File: config.mk
export PLATFORM = asap7
export DESIGN_NAME = div32_q8
export DESIGN_NICKNAME = d
export VERILOG_FILES = /design/src/rtl/div32_q8.sv
export SDC_FILE = /design/constraint.sdc
export NUM_CORES = 1
export LEC_CHECK = 0
export BUFFER_PORTS_ARGS = -buffer_cell BUFx2_ASAP7_75t_R
export CORE_UTILIZATION = 50
export CORNER = TC
export DETAILED_ROUTE_END_ITERATION = 16
export PLACE_DENSITY = 0.74
export SYNTH_ARGS = -nofsm -noshare
export SYNTH_HDL_FRONTEND = slang
export SYNTH_SLANG_ARGS = --single-unit
export TNS_END_PERCENT = 1
File: constraint.sdc
# times in ps, capacitances in fF
create_clock -name clk -period 330 [get_ports clk]
set_clock_uncertainty 15 [all_clocks]
set_input_delay 66 -clock clk [delete_from_list [all_inputs] [get_ports clk]]
set_output_delay 66 -clock clk [all_outputs]
set_load 1 [all_outputs]
File: src/rtl/div32_q8.sv
// Sequential unsigned fixed-point divider: quotient = (dividend * 2^FRAC) / divisor,
// radix-2 restoring, one quotient bit per clock, start/done handshake.
module div32_q8 #(
    parameter int DW   = 32,
    parameter int VW   = 16,
    parameter int FRAC = 8
) (
    input  logic          clk,
    input  logic          rst,
    input  logic          start,
    input  logic [DW-1:0] dividend,
    input  logic [VW-1:0] divisor,
    output logic          busy,
    output logic          done,
    output logic [VW-1:0] quotient,
    output logic [VW-1:0] remainder,
    output logic          ovf,
    output logic          dbz,
    output logic [1:0]    dbg_state
);

    // Handshake: start is sampled only in IDLE; done pulses for one cycle and the
    // result outputs stay valid from that cycle until the next done or reset.

    localparam int NW = DW + FRAC;
    localparam int CW = $clog2(NW + 1);

    typedef enum logic [1:0] {
        S_IDLE = 2'd0,
        S_CALC = 2'd1,
        S_FIN  = 2'd2
    } state_t;

    state_t        r_state;
    logic [NW-1:0] r_num;
    logic [NW-1:0] r_quo;
    logic [VW-1:0] r_den;
    logic [VW-1:0] r_rem;
    logic [CW-1:0] r_cnt;
    logic          r_dbz_pend;

    logic          r_busy;
    logic          r_done;
    logic [VW-1:0] r_quotient;
    logic [VW-1:0] r_remainder;
    logic          r_ovf;
    logic          r_dbz;

    logic [VW:0]   w_rem_shift;
    logic          w_ge;
    logic [VW-1:0] w_rem_sub;
    logic          w_last;
    logic          w_ovf;

    // The partial remainder only needs VW+1 bits while shifted; after the
    // conditional subtract it is always below D, so VW bits hold it.
    assign w_rem_shift = {r_rem, r_num[NW-1]};
    assign w_ge        = (w_rem_shift >= {1'b0, r_den});
    assign w_rem_sub   = w_rem_shift[VW-1:0] - r_den;
    assign w_last      = (r_cnt == CW'(NW - 1));
    assign w_ovf       = |r_quo[NW-1:VW];

    always_ff @(posedge clk) begin
        if (rst) begin
            r_state     <= S_IDLE;
            r_num       <= '0;
            r_quo       <= '0;
            r_den       <= '0;
            r_rem       <= '0;
            r_cnt       <= '0;
            r_dbz_pend  <= 1'b0;
            r_busy      <= 1'b0;
            r_done      <= 1'b0;
            r_quotient  <= '0;
            r_remainder <= '0;
            r_ovf       <= 1'b0;
            r_dbz       <= 1'b0;
        end else begin
            r_done <= 1'b0;
            case (r_state)
                S_IDLE: begin
                    if (start) begin
                        if (divisor == '0) begin
                            r_dbz_pend <= 1'b1;
                            r_state    <= S_FIN;
                        end else begin
                            r_num      <= {dividend, {FRAC{1'b0}}};
                            r_den      <= divisor;
                            r_rem      <= '0;
                            r_quo      <= '0;
                            r_cnt      <= '0;
                            r_dbz_pend <= 1'b0;
                            r_busy     <= 1'b1;
                            r_state    <= S_CALC;
                        end
                    end
                end

                S_CALC: begin
                    r_rem <= w_ge ? w_rem_sub : w_rem_shift[VW-1:0];
                    r_quo <= {r_quo[NW-2:0], w_ge};
                    r_num <= {r_num[NW-2:0], 1'b0};
                    r_cnt <= r_cnt + 1'b1;
                    if (w_last) begin
                        r_busy  <= 1'b0;
                        r_state <= S_FIN;
                    end
                end

                S_FIN: begin
                    if (r_dbz_pend) begin
                        r_quotient  <= '1;
                        r_remainder <= '0;
                        r_ovf       <= 1'b0;
                        r_dbz       <= 1'b1;
                    end else begin
                        r_quotient  <= w_ovf ? {VW{1'b1}} : r_quo[VW-1:0];
                        r_remainder <= r_rem;
                        r_ovf       <= w_ovf;
                        r_dbz       <= 1'b0;
                    end
                    r_dbz_pend <= 1'b0;
                    r_done     <= 1'b1;
                    r_state    <= S_IDLE;
                end

                default: begin
                    r_busy  <= 1'b0;
                    r_state <= S_IDLE;
                end
            endcase
        end
    end

    assign busy      = r_busy;
    assign done      = r_done;
    assign quotient  = r_quotient;
    assign remainder = r_remainder;
    assign ovf       = r_ovf;
    assign dbz       = r_dbz;
    assign dbg_state = r_state;

endmodule
* Word level (Yosys, flattened, before mapping)
Cells that the tools add are included.
** Cells by class
- Add/subtract/negate cells :: 2
- $lt $le $gt $ge :: 1
- Equality and inequality tests :: 6
- Mux-type cells :: 30
- Bitwise operators :: 2
- Reductions and logical operators :: 10
** Operators with widths (number)
- 2-to-1 mux 40 bit :: 4
- one-hot mux 40 bit (2 select lines) :: 2
- 2-to-1 mux 16 bit :: 6
- one-hot mux 16 bit (2 select lines) :: 1
- OR reduction 24 bit :: 1
- >= comparator 17 x 16 -> 1 bit :: 1
- zero test 16 bit :: 1
- subtractor 16 bit :: 1
- 2-to-1 mux 6 bit :: 2
- one-hot mux 6 bit (2 select lines) :: 1
- 2-to-1 mux 1 bit :: 8
- adder 6 x 1 -> 6 bit (second input constant) :: 1
- equality test 6 bit (second input constant) :: 1
- 2-to-1 mux 2 bit :: 3
- != test 2 bit (second input constant) :: 3
- AND reduction 3 bit :: 2
- one-hot mux 2 bit (2 select lines) :: 1
- AND reduction 2 bit :: 2
- AND reduction 4 bit :: 1
- nonzero test 2 bit :: 2
- one-hot mux 1 bit (3 select lines) :: 1
- equality test 2 x 1 -> 1 bit (second input constant) :: 1
- equality test 2 bit (second input constant) :: 1
- zero test 2 bit :: 1
- 2 further kinds :: 3
** Word-level totals
- Flip-flop bits (word level) :: 157
- Input bits :: 51
- Output and inout port bits :: 38
- Logic and storage cells :: 64

* Longest topological paths before layout
Gate-level depths: netlist (run 1).
- Depth in word-level cells :: 4
- Gate-level depth with buffers :: 11
- Depth with buffers taken out :: 11

* Least setup slack after synthesis (run 1)
No wires, ideal clock.
- Path kind :: register to register
- Start point :: register r_den[0]
- End point :: register r_rem[10]
- Library setup time :: 20.3 ps
- Data arrival time :: 341.0 ps
- Required time :: 294.7 ps
- Slack :: -46.3 ps
- Stages on the path, launching flop included :: 12
- Path buffers :: 0
- Period minus slack after synthesis :: 376.3 ps
- Cells stage by stage :: DFFHQNx1 INVx1 AND2x2 FAx1 MAJx2 AO221x1 AND4x1 AO21x1 AO21x1 OA211x2 XNOR2x1 AO32x2
** On the way
- Longest elaborated chain between the ends :: 3
- Elaborated cells between the ends (all ways) :: 4
- Those cells by class :: add/sub: 1; order compare: 1; mux: 2
** Ends and longest elaborated chain
- start: declaration :: RTL line 37 : logic [VW-1:0] r_den;
- start signal: assignment :: RTL line 88 : r_den <= divisor;
- subtractor 16 bit / >= comparator 17 x 16 -> 1 bit (equally long branches) :: RTL line 59, 58
- 2-to-1 mux 16 bit (*) :: RTL line 100 : r_rem <= w_ge ? w_rem_sub : w_rem_shift[VW-1:0];
- one-hot mux 16 bit (2 select lines) (*) :: RTL line 80 : case (r_state)
- end signal: assignment :: RTL line 100
- end: declaration :: RTL line 38 : logic [VW-1:0] r_rem;
Every way passes the cells marked *; elsewhere a longest branch is shown, timed or not.
A chain may end at the register's enable or synchronous reset.

* Final worst setup path (run 1)
Ends and elaborated chain as after synthesis.

==> out/results.txt, run 1 <==
Outcome: complete, but fails checks
Failing checks: setup timing
Final worst setup slack: -43.47 ps
Port-buffer cells: 88
HPWL after DPL: 1.548 mm
Yosys warns: 1
Worst setup path startpoint: r_den[0]
Post-Place Setup Slack: -42.77 ps
Post-synthesis cell area: 107.0 um^2
Die ar.: 276.4 um^2
Final Cycle Share: 113.2%
Commonest cells after routing, fill and taps aside: DFFHQNx1 (149), BUFx2 (125), AND2x2 (110), BUFx3 (105), INVx1 (84)
RR Startpoint: r_den[0]
Total power: 1.442 mW
H-Tree Depth: 4
Die W: 16.63 um
Clock tree buffer depth: 2
CP Launch Type: flip-flop
Fmax: 2678 MHz
Peak supply drop: 5.736 mV
Mapped Cells: 791
Final Cell Area: 132.8 um^2
Critical Path AT: 435 ps
Fraction of registers with async set/reset: 0%
RSZ-0062 raised after global routing: yes
Largest cells by area after synthesis: DFFHQNx1 (41%), OAI22x1 (9.7%), AND2x2 (9.1%), AO21x1 (5.0%), INVx1 (3.5%)
Worst min path class: in -> reg
Initial core utilization: 51.27%
Placed Area: 122.9 um^2
Antenna fix cells: 0
Critical Setup Path Class: reg -> reg
Post-synth top area cell: DFFHQNx1
Post-route ant nets: 0
GPL Wtd Cong: 0.5897
Initial DRC Count: 141
Initial DRT Pass Iterations: 4
Rows: 53
Area Growth Syn to Fin: 24.11%
Worst Tran Pin Value: 119.8 ps
Most common cell after layout, fill and taps aside: DFFHQNx1
# nets final: 1,049
Gr ovfl total: 0
Fin. max-slew vios: 0
Detailed Route WL: 2.116 mm
WL/cell: 1.898 um
Final core occ: 63.63%
Clock slew at the register clock pins of the worst setup and hold paths: 17 ps
Synth Register Bits: 149
Worst-Skew Late Latency: 84 ps
Number of hold violations in the final report: 0
Sinks on Clock Net: 149
Global-route wire length before repair: 3.413 mm
Fin crit period: 373.5 ps
Register area share after synthesis: 40.62%
Root Buffer: BUFx4
Vias per Instance: 6.980
Max capacitance violation total: 0
Hold WS: 3.610 ps
Final setup fails: 17
CTS tree: built
Syn Nets: 843
Relative slew slack: 62.57%
Share of post-route cells with drive strength above 1: 47.27%
Crit Path Max Fanout: 3
Ys flop type: DFFHQNx1
Netlist cell types: 43
Vias in the first global route: 7,166
IO Pins: 89
Hold path startpoint: dividend[7]
Total Routing Usage GR: 9.347%
Synth top area share: 40.62%
Die Y-Extent: 16.63 um
Static Leak: 132.1 nW
Mean area per synthesized cell: 0.1352 um^2
Power density cells: 10,860 nW/um^2
CORE AREA: 208.6 um^2
CTS Buf Count: 17
# DRC: 0
CP Data Required Time: 391 ps
Largest net degree at the start of global routing: 76
DR vias: 7,783
Worst Setup End Kind: flip-flop
-- what timing repair did --
action / in CTS / in global routing
gates resized for setup: 4 / 0
pin swaps: 11 / 6
hold buffers: 10 / 27
endpoints found under the hold margin: 10 / 27
setup buffers: 1 / 1
setup endpoints to repair: 17 / 17
-- layer usage --
layer	vias up	track usage, %	routed length [um]
M7	-	0	0
M6	0	0	0
M5	0	2.039	42
M4	48	3.165	182
M3	379	18.60	1067
M2	4196	21.73	824
M1	3160	-	-
-- logic make-up (layout without fill, tap and decap cells) --
group	after synthesis	count (layout)	share of synthesized area, %
compound gates	232	232	26.22
simple gates	229	229	19.56
flops	149	149	40.62
buf+inv	140	358	7.524
xor+xnor	31	31	4.784
fa+ha+maj	10	10	1.295
-- cell usage after synthesis (4+ instances only) --
library cell / instances
BUFx3: 8
NAND3x1: 4
XNOR2x2: 18
BUFx2: 43
AO22x1: 5
MAJx2: 9
AND2x2: 111
OA21x2: 25
AND3x1: 34
OAI21x1: 4
OR3x1: 12
OAI22x1: 71
OR4x1: 6
AO221x1: 18
OA211x2: 20
DFFHQNx1: 149
AO32x1: 16
AND4x1: 11
AOI21x1: 5
XNOR2x1: 9
NOR2x1: 8
AO21x1: 61
OR2x2: 6
INVx1: 85
NAND2x1: 27
-- layout make-up --
class	count	area, um^2
Clock inverter	11	2.493
Sequential cell	149	43.45
Inverter	86	3.791
Tap cell	106	3.091
Clock buffer	20	4.359
Fill cell	1041	75.87
Multi-Input combinational cell	502	55.62
Timing Repair Buffer	241	19.96
-- sequential cells by signal (all words and copies together), names as in the netlist --
signal      count
r_rem          16
quotient       16
busy            1
dbz             1
r_quo          40
done            1
dbg_state       2
remainder      16
r_den          16
r_cnt           6
r_num          32
r_dbz_pend      1
ovf             1
-- through the flow --
step                TNS, ps  cells
finish               -420.6   1115
global route         -589.9   1115
global placement      -2686   1045
floorplan             -2191    791
detailed placement    -2897   1045
CTS                  -413.1   1087
-- path summary, 6_finish.rpt --
path | endpoint | slack (ps) | depth (start not counted)
worst min-delay path | r_num[15] | 4 | 3
worst max register to register | r_rem[10] | -43 | 11
worst min register to register | r_cnt[1] | 54 | 2
worst max-delay path | r_rem[10] | -43 | 11
-- where the power goes --
part	internal, mW	switching, mW	leakage (nW)	total (mW)
sequential	0.567	0.0180	32.9	0.585
combinational	0.167	0.148	91.0	0.315
clock	0.301	0.241	8.14	0.542
-- worst max-delay path: stages, from the launching register on --
cell      delay [ps]
DFFHQNx1          55
INVx1             15
AND2x2            23
FAx1              22
MAJx2             35
AO221x1           36
AND4x1            21
AO21x2            29
AO21x1            21
OA211x2           36
XNOR2x1           21
AO32x2            35
Power figures use the tool's default switching activity.
==> run 2: changes to the inputs <==
--- a/config.mk
+++ b/config.mk
@@ -10,5 +10,5 @@
 export CORNER = TC
 export DETAILED_ROUTE_END_ITERATION = 16
-export PLACE_DENSITY = 0.74
+export PLACE_DENSITY = 0.71
 export SYNTH_ARGS = -nofsm -noshare
 export SYNTH_HDL_FRONTEND = slang
==> constraint.sdc (replaced) <==
# times in ps, capacitances in fF
create_clock -name clk -period 434 [get_ports clk]
set_clock_uncertainty 15 [all_clocks]
set_input_delay 86.8 -clock clk [delete_from_list [all_inputs] [get_ports clk]]
set_output_delay 86.8 -clock clk [all_outputs]
set_load 0.5 [all_outputs]
==> out/results.txt, run 2 (synthesis gave the netlist of run 1 again) <==
Vias per Instance: 7.494 (+7.4%)
Final Cycle Share: 94.04% (-19 points)
Fmax: 2450 MHz (-8.5%)
Share of post-route cells with drive strength above 1: 39.14% (-8.1 points)
Worst min path class: in -> reg
Largest register FFs: 40 (unchanged)
Worst-Skew Late Latency: 85 ps (about the same)
Fin. max-slew vios: 0 (unchanged)
CP Launch Type: flip-flop
Power density cells: 8680 nW/um^2 (-20%)
Max capacitance violation total: 0 (unchanged)
RR Startpoint: r_rem[9]
CP Data Required Time: 484 ps (+93 ps)
DR vias: 7,382 (-5.2%)
Commonest cells after routing, fill and taps aside: DFFHQNx1 (149), AND2x2 (111), BUFx2 (88), INVx1 (84), OAI22x1 (71)
Outcome: finished, final reports clean
Final setup fails: 0 (-17)
Hold path startpoint: divisor[12]
CTS tree: built
Largest net degree at the start of global routing: 118 (+55%)
Biggest register: r_quo
Clock tree buffer depth: 2 (unchanged)
Antenna fix cells: 0 (unchanged)
Layout Cells excl Fill: 985 (-12%)
Fin crit period: 408.1 ps (+34.66 ps)
GPL Wtd Cong: 0.5548 (-5.9%)
RSZ-0062 raised after global routing: no
Rows: 53 (unchanged)
# nets final: 918 (-12%)
Most common cell after layout, fill and taps aside: DFFHQNx1
Area Growth Syn to Fin: 12.47%
Die ar.: 276.4 um^2 (unchanged)
Dpl cells: 953 (-8.8%)
Peak supply drop: 2.688 mV (-53%)
Critical R2R Capture: r_rem[7]
Die W: 16.63 um (unchanged)
Worst path slowest cell: DFFHQNx1
Die Y-Extent: 16.63 um (unchanged)
Worst Tran Pin Value: 184.8 ps (+65.06 ps)
Number of hold violations in the final report: 0 (unchanged)
H-Tree Depth: 4 (unchanged)
Post-route ant nets: 0 (unchanged)
IO Pins: 89 (unchanged)
Initial DRT Pass Iterations: 4 (unchanged)
Slowest Stage Delay on Critical Path: 69 ps (+15 ps)
Clock slew at the register clock pins of the worst setup and hold paths: 17 ps (about the same)
Top Registers: r_quo (40), r_num (32)
Gr ovfl total: 0 (unchanged)
Worst hold path cell count: 2 (-1)
Relative slew slack: 42.24% (-20 points)
Sinks on Clock Net: 149 (unchanged)
Vias in the first global route: 6,948 (-3.0%)
Detailed Route WL: 2.031 mm (-4.0%)
Gr busiest metal: M2
GR Util M3: 17.36% (-1.2 points)
Total power: 1.044 mW (-28%)
Cells along the critical path: XNOR2x2 -> AND4x2 -> AND3x1 -> OAI22x1 -> AND2x4 -> AOI21x1 -> BUFx6f -> AND2x2 -> XNOR2x2 -> OAI22x1
Initial DRC Count: 197 (+40%)
Post-cts resize count: 0 (-4)
Total Routing Usage GR: 9.010% (-0.34 points)
Setup Fix Bufs, Post-CTS: 0 (-1)
CTS Buf Count: 17 (unchanged)
Hold path endpoint: r_den[12]
CORE AREA: 208.6 um^2 (unchanged)
Critical Setup Path Class: reg -> reg
Critical Path AT: 458 ps (+24 ps)
M2 Usage GRT: 20.60% (-1.1 points)
Port-buffer cells: 88 (unchanged)
WL/cell: 2.062 um (+8.7%)
Filler Cell Count: 1,050 (+0.86%)
Post-CTS Hold Buffers: 0 (-10)
# DRC: 0 (unchanged)
Final core occ: 57.67% (-6.0 points)
Crit Path Max Fanout: 11 (+8)
Setup tns final: 0 ps (+420.6 ps)
Worst r2r path cells: 10 (-1)
Static Leak: 113.5 nW (-14%)
Initial core utilization: 51.27% (unchanged)
R2R setup slack: 26 ps (+69 ps)
Worst Setup End Kind: flip-flop
Global-route wire length before repair: 3.304 mm (-3.2%)
M4 Use GR: 3.306% (+0.14 points)
HPWL after DPL: 1.423 mm (-8.1%)
Root Buffer: BUFx4
-- run 2: cell count changes in the layout (fill, tap and decap cells not counted), sizes merged --
cell,previous run,this run
CKINVDC,6,2
BUF,261,133
INV,91,93
-- run 2: worst max-delay path, delay by kind of cell, from the launching register on --
family | cells | cell delay, ps
flip-flops | 1 | 69
XOR/XNOR | 2 | 75
buffers and inverters | 1 | 35
AO/OA/AOI/OAI | 3 | 70
AND/OR/NAND/NOR | 4 | 121
-- run 2: how the worst max path moves through the flow --
stage,from,end,slack (ps),cells past startpoint
floorplan,divisor[5],r_num[10],49,10
global placement,r_rem[9],r_rem[4],38,10
detailed placement,r_den[0],r_rem[10],35,11
CTS,r_rem[9],r_rem[7],30,10
global route,r_rem[9],r_rem[7],19,10
finish,r_rem[9],r_rem[7],26,10
-- run 2: layout make-up --
cell class / count / area, um^2 / area share [%]
inverters: 86 / 3.791 / 3.151
flip-flops and latches: 149 / 43.45 / 36.11
clock buffers: 23 / 4.505 / 3.745
repair buffers: 110 / 8.631 / 7.174
multi-input cells: 502 / 55.48 / 46.11
clock inverters: 9 / 1.371 / 1.139
well taps: 106 / 3.091 / 2.569
-- run 2: power by group --
part	internal (mW)	switching, mW
combinational	0.0953	0.102
sequential	0.432	0.0159
clock	0.226	0.173
total	0.753	0.291
-- run 2: layer usage --
metal | part of all wire (%) | vias to the layer above | wire [um]
M7 | 0 | - | 0
M6 | 0 | 0 | 0
M5 | 3.2 | 0 | 66
M4 | 11 | 66 | 216
M3 | 48 | 445 | 966
M2 | 39 | 3973 | 782
M1 | - | 2898 | -
-- run 2: through the flow --
stage	cell area, um^2	hold slack, ps	setup WS [ps]
floorplan	107.0	41.10	48.96
global placement	114.4	44.49	37.91
detailed placement	114.4	45.33	34.93
CTS	120.3	18.36	30.38
global route	120.3	14.97	18.92
finish	120.3	20.66	25.87
==> run 3: changes to the inputs <==
==> constraint.sdc (replaced) <==
# times in ps, capacitances in fF
create_clock -name clk -period 434 [get_ports clk]
set_clock_uncertainty 15 [all_clocks]
set_input_delay 43.4 -clock clk [delete_from_list [all_inputs] [get_ports clk]]
set_output_delay 43.4 -clock clk [all_outputs]
set_load 0.5 [all_outputs]
==> out/results.txt, run 3 (synthesis gave the netlist of run 1 again) <==
Outcome: finished, final reports clean
Initial DRC Count: 193 (-2.0%)
Die Y-Extent: 16.63 um (unchanged)
Final setup fails: 0 (unchanged)
Commonest cells after routing, fill and taps aside: BUFx2 (186), DFFHQNx1 (149), AND2x2 (111), INVx1 (84), OAI22x1 (71)
Sinks on Clock Net: 149 (unchanged)
Clock slew at the register clock pins of the worst setup and hold paths: 16 ps (about the same)
Top Registers: r_quo (40), r_num (32)
DR vias: 7,777 (+5.4%)
CP Launch Type: flip-flop
Root Buffer: BUFx4
Port-buffer cells: 88 (unchanged)
Initial core utilization: 51.27% (unchanged)
WL/cell: 1.969 um (-4.5%)
Power density cells: 8683 nW/um^2 (about the same)
Fin. max-slew vios: 0 (unchanged)
Detailed Route WL: 2.125 mm (+4.6%)
Post-Place Setup Slack: 37.98 ps (+3.048 ps)
Total Routing Usage GR: 9.400% (+0.39 points)
CP dominant cell by count: AO21x1
Initial DRT Pass Iterations: 5 (+1)
Final Cycle Share: 91.63% (-2.4 points)
# nets final: 1,012 (+10%)
# DRC: 0 (unchanged)
Clock tree buffer depth: 2 (unchanged)
R2R setup slack: 36 ps (+10 ps)
Worst Setup End Kind: flip-flop
Fin crit period: 397.7 ps (-10.45 ps)
Crit Path Max Fanout: 3 (-8)
RR Startpoint: r_den[0]
Gr ovfl total: 0 (unchanged)
CTS tree: built
Vias in the first global route: 7,397 (+6.5%)
CTS Buf Count: 17 (unchanged)
Max capacitance violation total: 0 (unchanged)
Biggest register: r_quo
IO Pins: 89 (unchanged)
Worst path slowest cell: DFFHQNx1
Relative slew slack: 42.70% (+0.46 points)
Worst Tran Pin Value: 183.4 ps (-1.480 ps)
Share of post-route cells with drive strength above 1: 45.02% (+5.9 points)
Vias per Instance: 7.208 (-3.8%)
Critical Path AT: 459 ps (about the same)
Number of hold violations in the final report: 0 (unchanged)
Largest net degree at the start of global routing: 118 (unchanged)
GPL Wtd Cong: 0.5893 (+6.2%)
CP Data Required Time: 496 ps (+11 ps)
H-Tree Depth: 4 (unchanged)
Critical R2R Capture: r_rem[10]
Routed wl M3: 1.075 mm (+11%)
Static Leak: 121.3 nW (+6.9%)
Worst-Skew Late Latency: 85 ps (about the same)
RSZ-0062 raised after global routing: no
Worst setup path startpoint: r_den[0]
Area Growth Syn to Fin: 19.64%
Peak supply drop: 3.293 mV (+23%)
Antenna fix cells: 0 (unchanged)
Largest register FFs: 40 (unchanged)
Setup tns final: 0 ps (unchanged)
Post-route ant nets: 0 (unchanged)
Die W: 16.63 um (unchanged)
Slowest Stage Delay on Critical Path: 59 ps (-11 ps)
Die ar.: 276.4 um^2 (unchanged)
CORE AREA: 208.6 um^2 (unchanged)
Routed length on M2: 821 um (+5.0%)
Most common cell after layout, fill and taps aside: BUFx2
Post-cts resize count: 0 (unchanged)
Worst r2r path cells: 11 (+1)
Final worst setup slack: 36.32 ps (+10.45 ps)
Fmax: 2515 MHz (+2.6%)
HPWL after DPL: 1.431 mm (+0.56%)
Detail Route M4 WL: 182 um (-16%)
Rows: 53 (unchanged)
End of the critical path: r_rem[10]
Critical Setup Path Class: reg -> reg
Cells along the critical path: INVx1 -> AND2x2 -> FAx1 -> MAJx2 -> AO221x1 -> AND4x1 -> AO21x1 -> AO21x1 -> OA211x2 -> XNOR2x1 -> AO32x2
Global-route wire length before repair: 3.469 mm (+5.0%)
Worst min path class: in -> reg
[run 3: worst min-delay path by stage]
stage / startpoint / to / slack [ps] / cells after the start
after floorplan: r_rem[14] / r_rem[14] / 41 / 1
after global placement: r_rem[14] / r_rem[14] / 45 / 1
after detailed placement: r_rem[14] / r_rem[14] / 45 / 1
after CTS: dividend[0] / r_num[8] / 2 / 4
after global routing: dividend[31] / r_num[39] / 2 / 4
final: start / dbg_state[1] / 6 / 4
[run 3: worst max-delay path, delay by kind of cell, from the launching register on]
family,cells,cell delay [ps]
AO/OA/AOI/OAI,5,164
XOR/XNOR,1,21
adder cells (fa/ha/maj),2,64
buffers and inverters,1,20
flip-flops,1,59
AND/OR/NAND/NOR,2,47
[run 3: cell type report]
cell class / count / area [um^2]
clock buffer: 24 / 5.511
clock inverter: 8 / 1.225
fill: 1013 / 80.66
inverter: 86 / 3.791
multi-input combinational: 502 / 55.48
sequential: 149 / 43.45
tap: 106 / 3.091
timing repair buffer: 204 / 15.44
[run 3: repair_timing]
action,in CTS,in global routing
setup buffers,0,0
hold endpoints to repair,53,1
hold buffers,96,1
[run 3: routing by layer]
| metal | track usage (%) | vias to the layer above | share of wire [%] |
|---|---|---|---|
| M2 | 21.25 | 4198 | 39 |
| M1 | - | 3086 | - |
| M3 | 19.26 | 433 | 51 |
| M6 | 0 | 0 | 0 |
| M5 | 2.068 | 0 | 2.2 |
| M7 | 0 | - | 0 |
| M4 | 3.095 | 60 | 8.6 |
[run 3: stage by stage]
| step | util (%) | area [um^2] | hold WS (ps) | power, mW | cells |
|---|---|---|---|---|---|
| finish | 61.34 | 128.0 | 6.004 | 1.111 | 1079 |
| detailed placement | 54.72 | 114.2 | 44.70 | 0.6564 | 950 |
| floorplan | - | 107.0 | 41.10 | 0.6300 | 791 |
| global placement | 54.72 | 114.2 | 45.03 | 0.6547 | 950 |
| CTS | 61.31 | 127.9 | 2.169 | 1.113 | 1078 |
| global route | 61.34 | 128.0 | 2.000 | 1.136 | 1079 |
[run 3: power by group]
part	internal (mW)	switching, mW	leakage (nW)
Combinational	0.105	0.106	79.0
Clock	0.280	0.173	9.39
Sequential	0.432	0.0158	32.9
Total	0.817	0.294	121
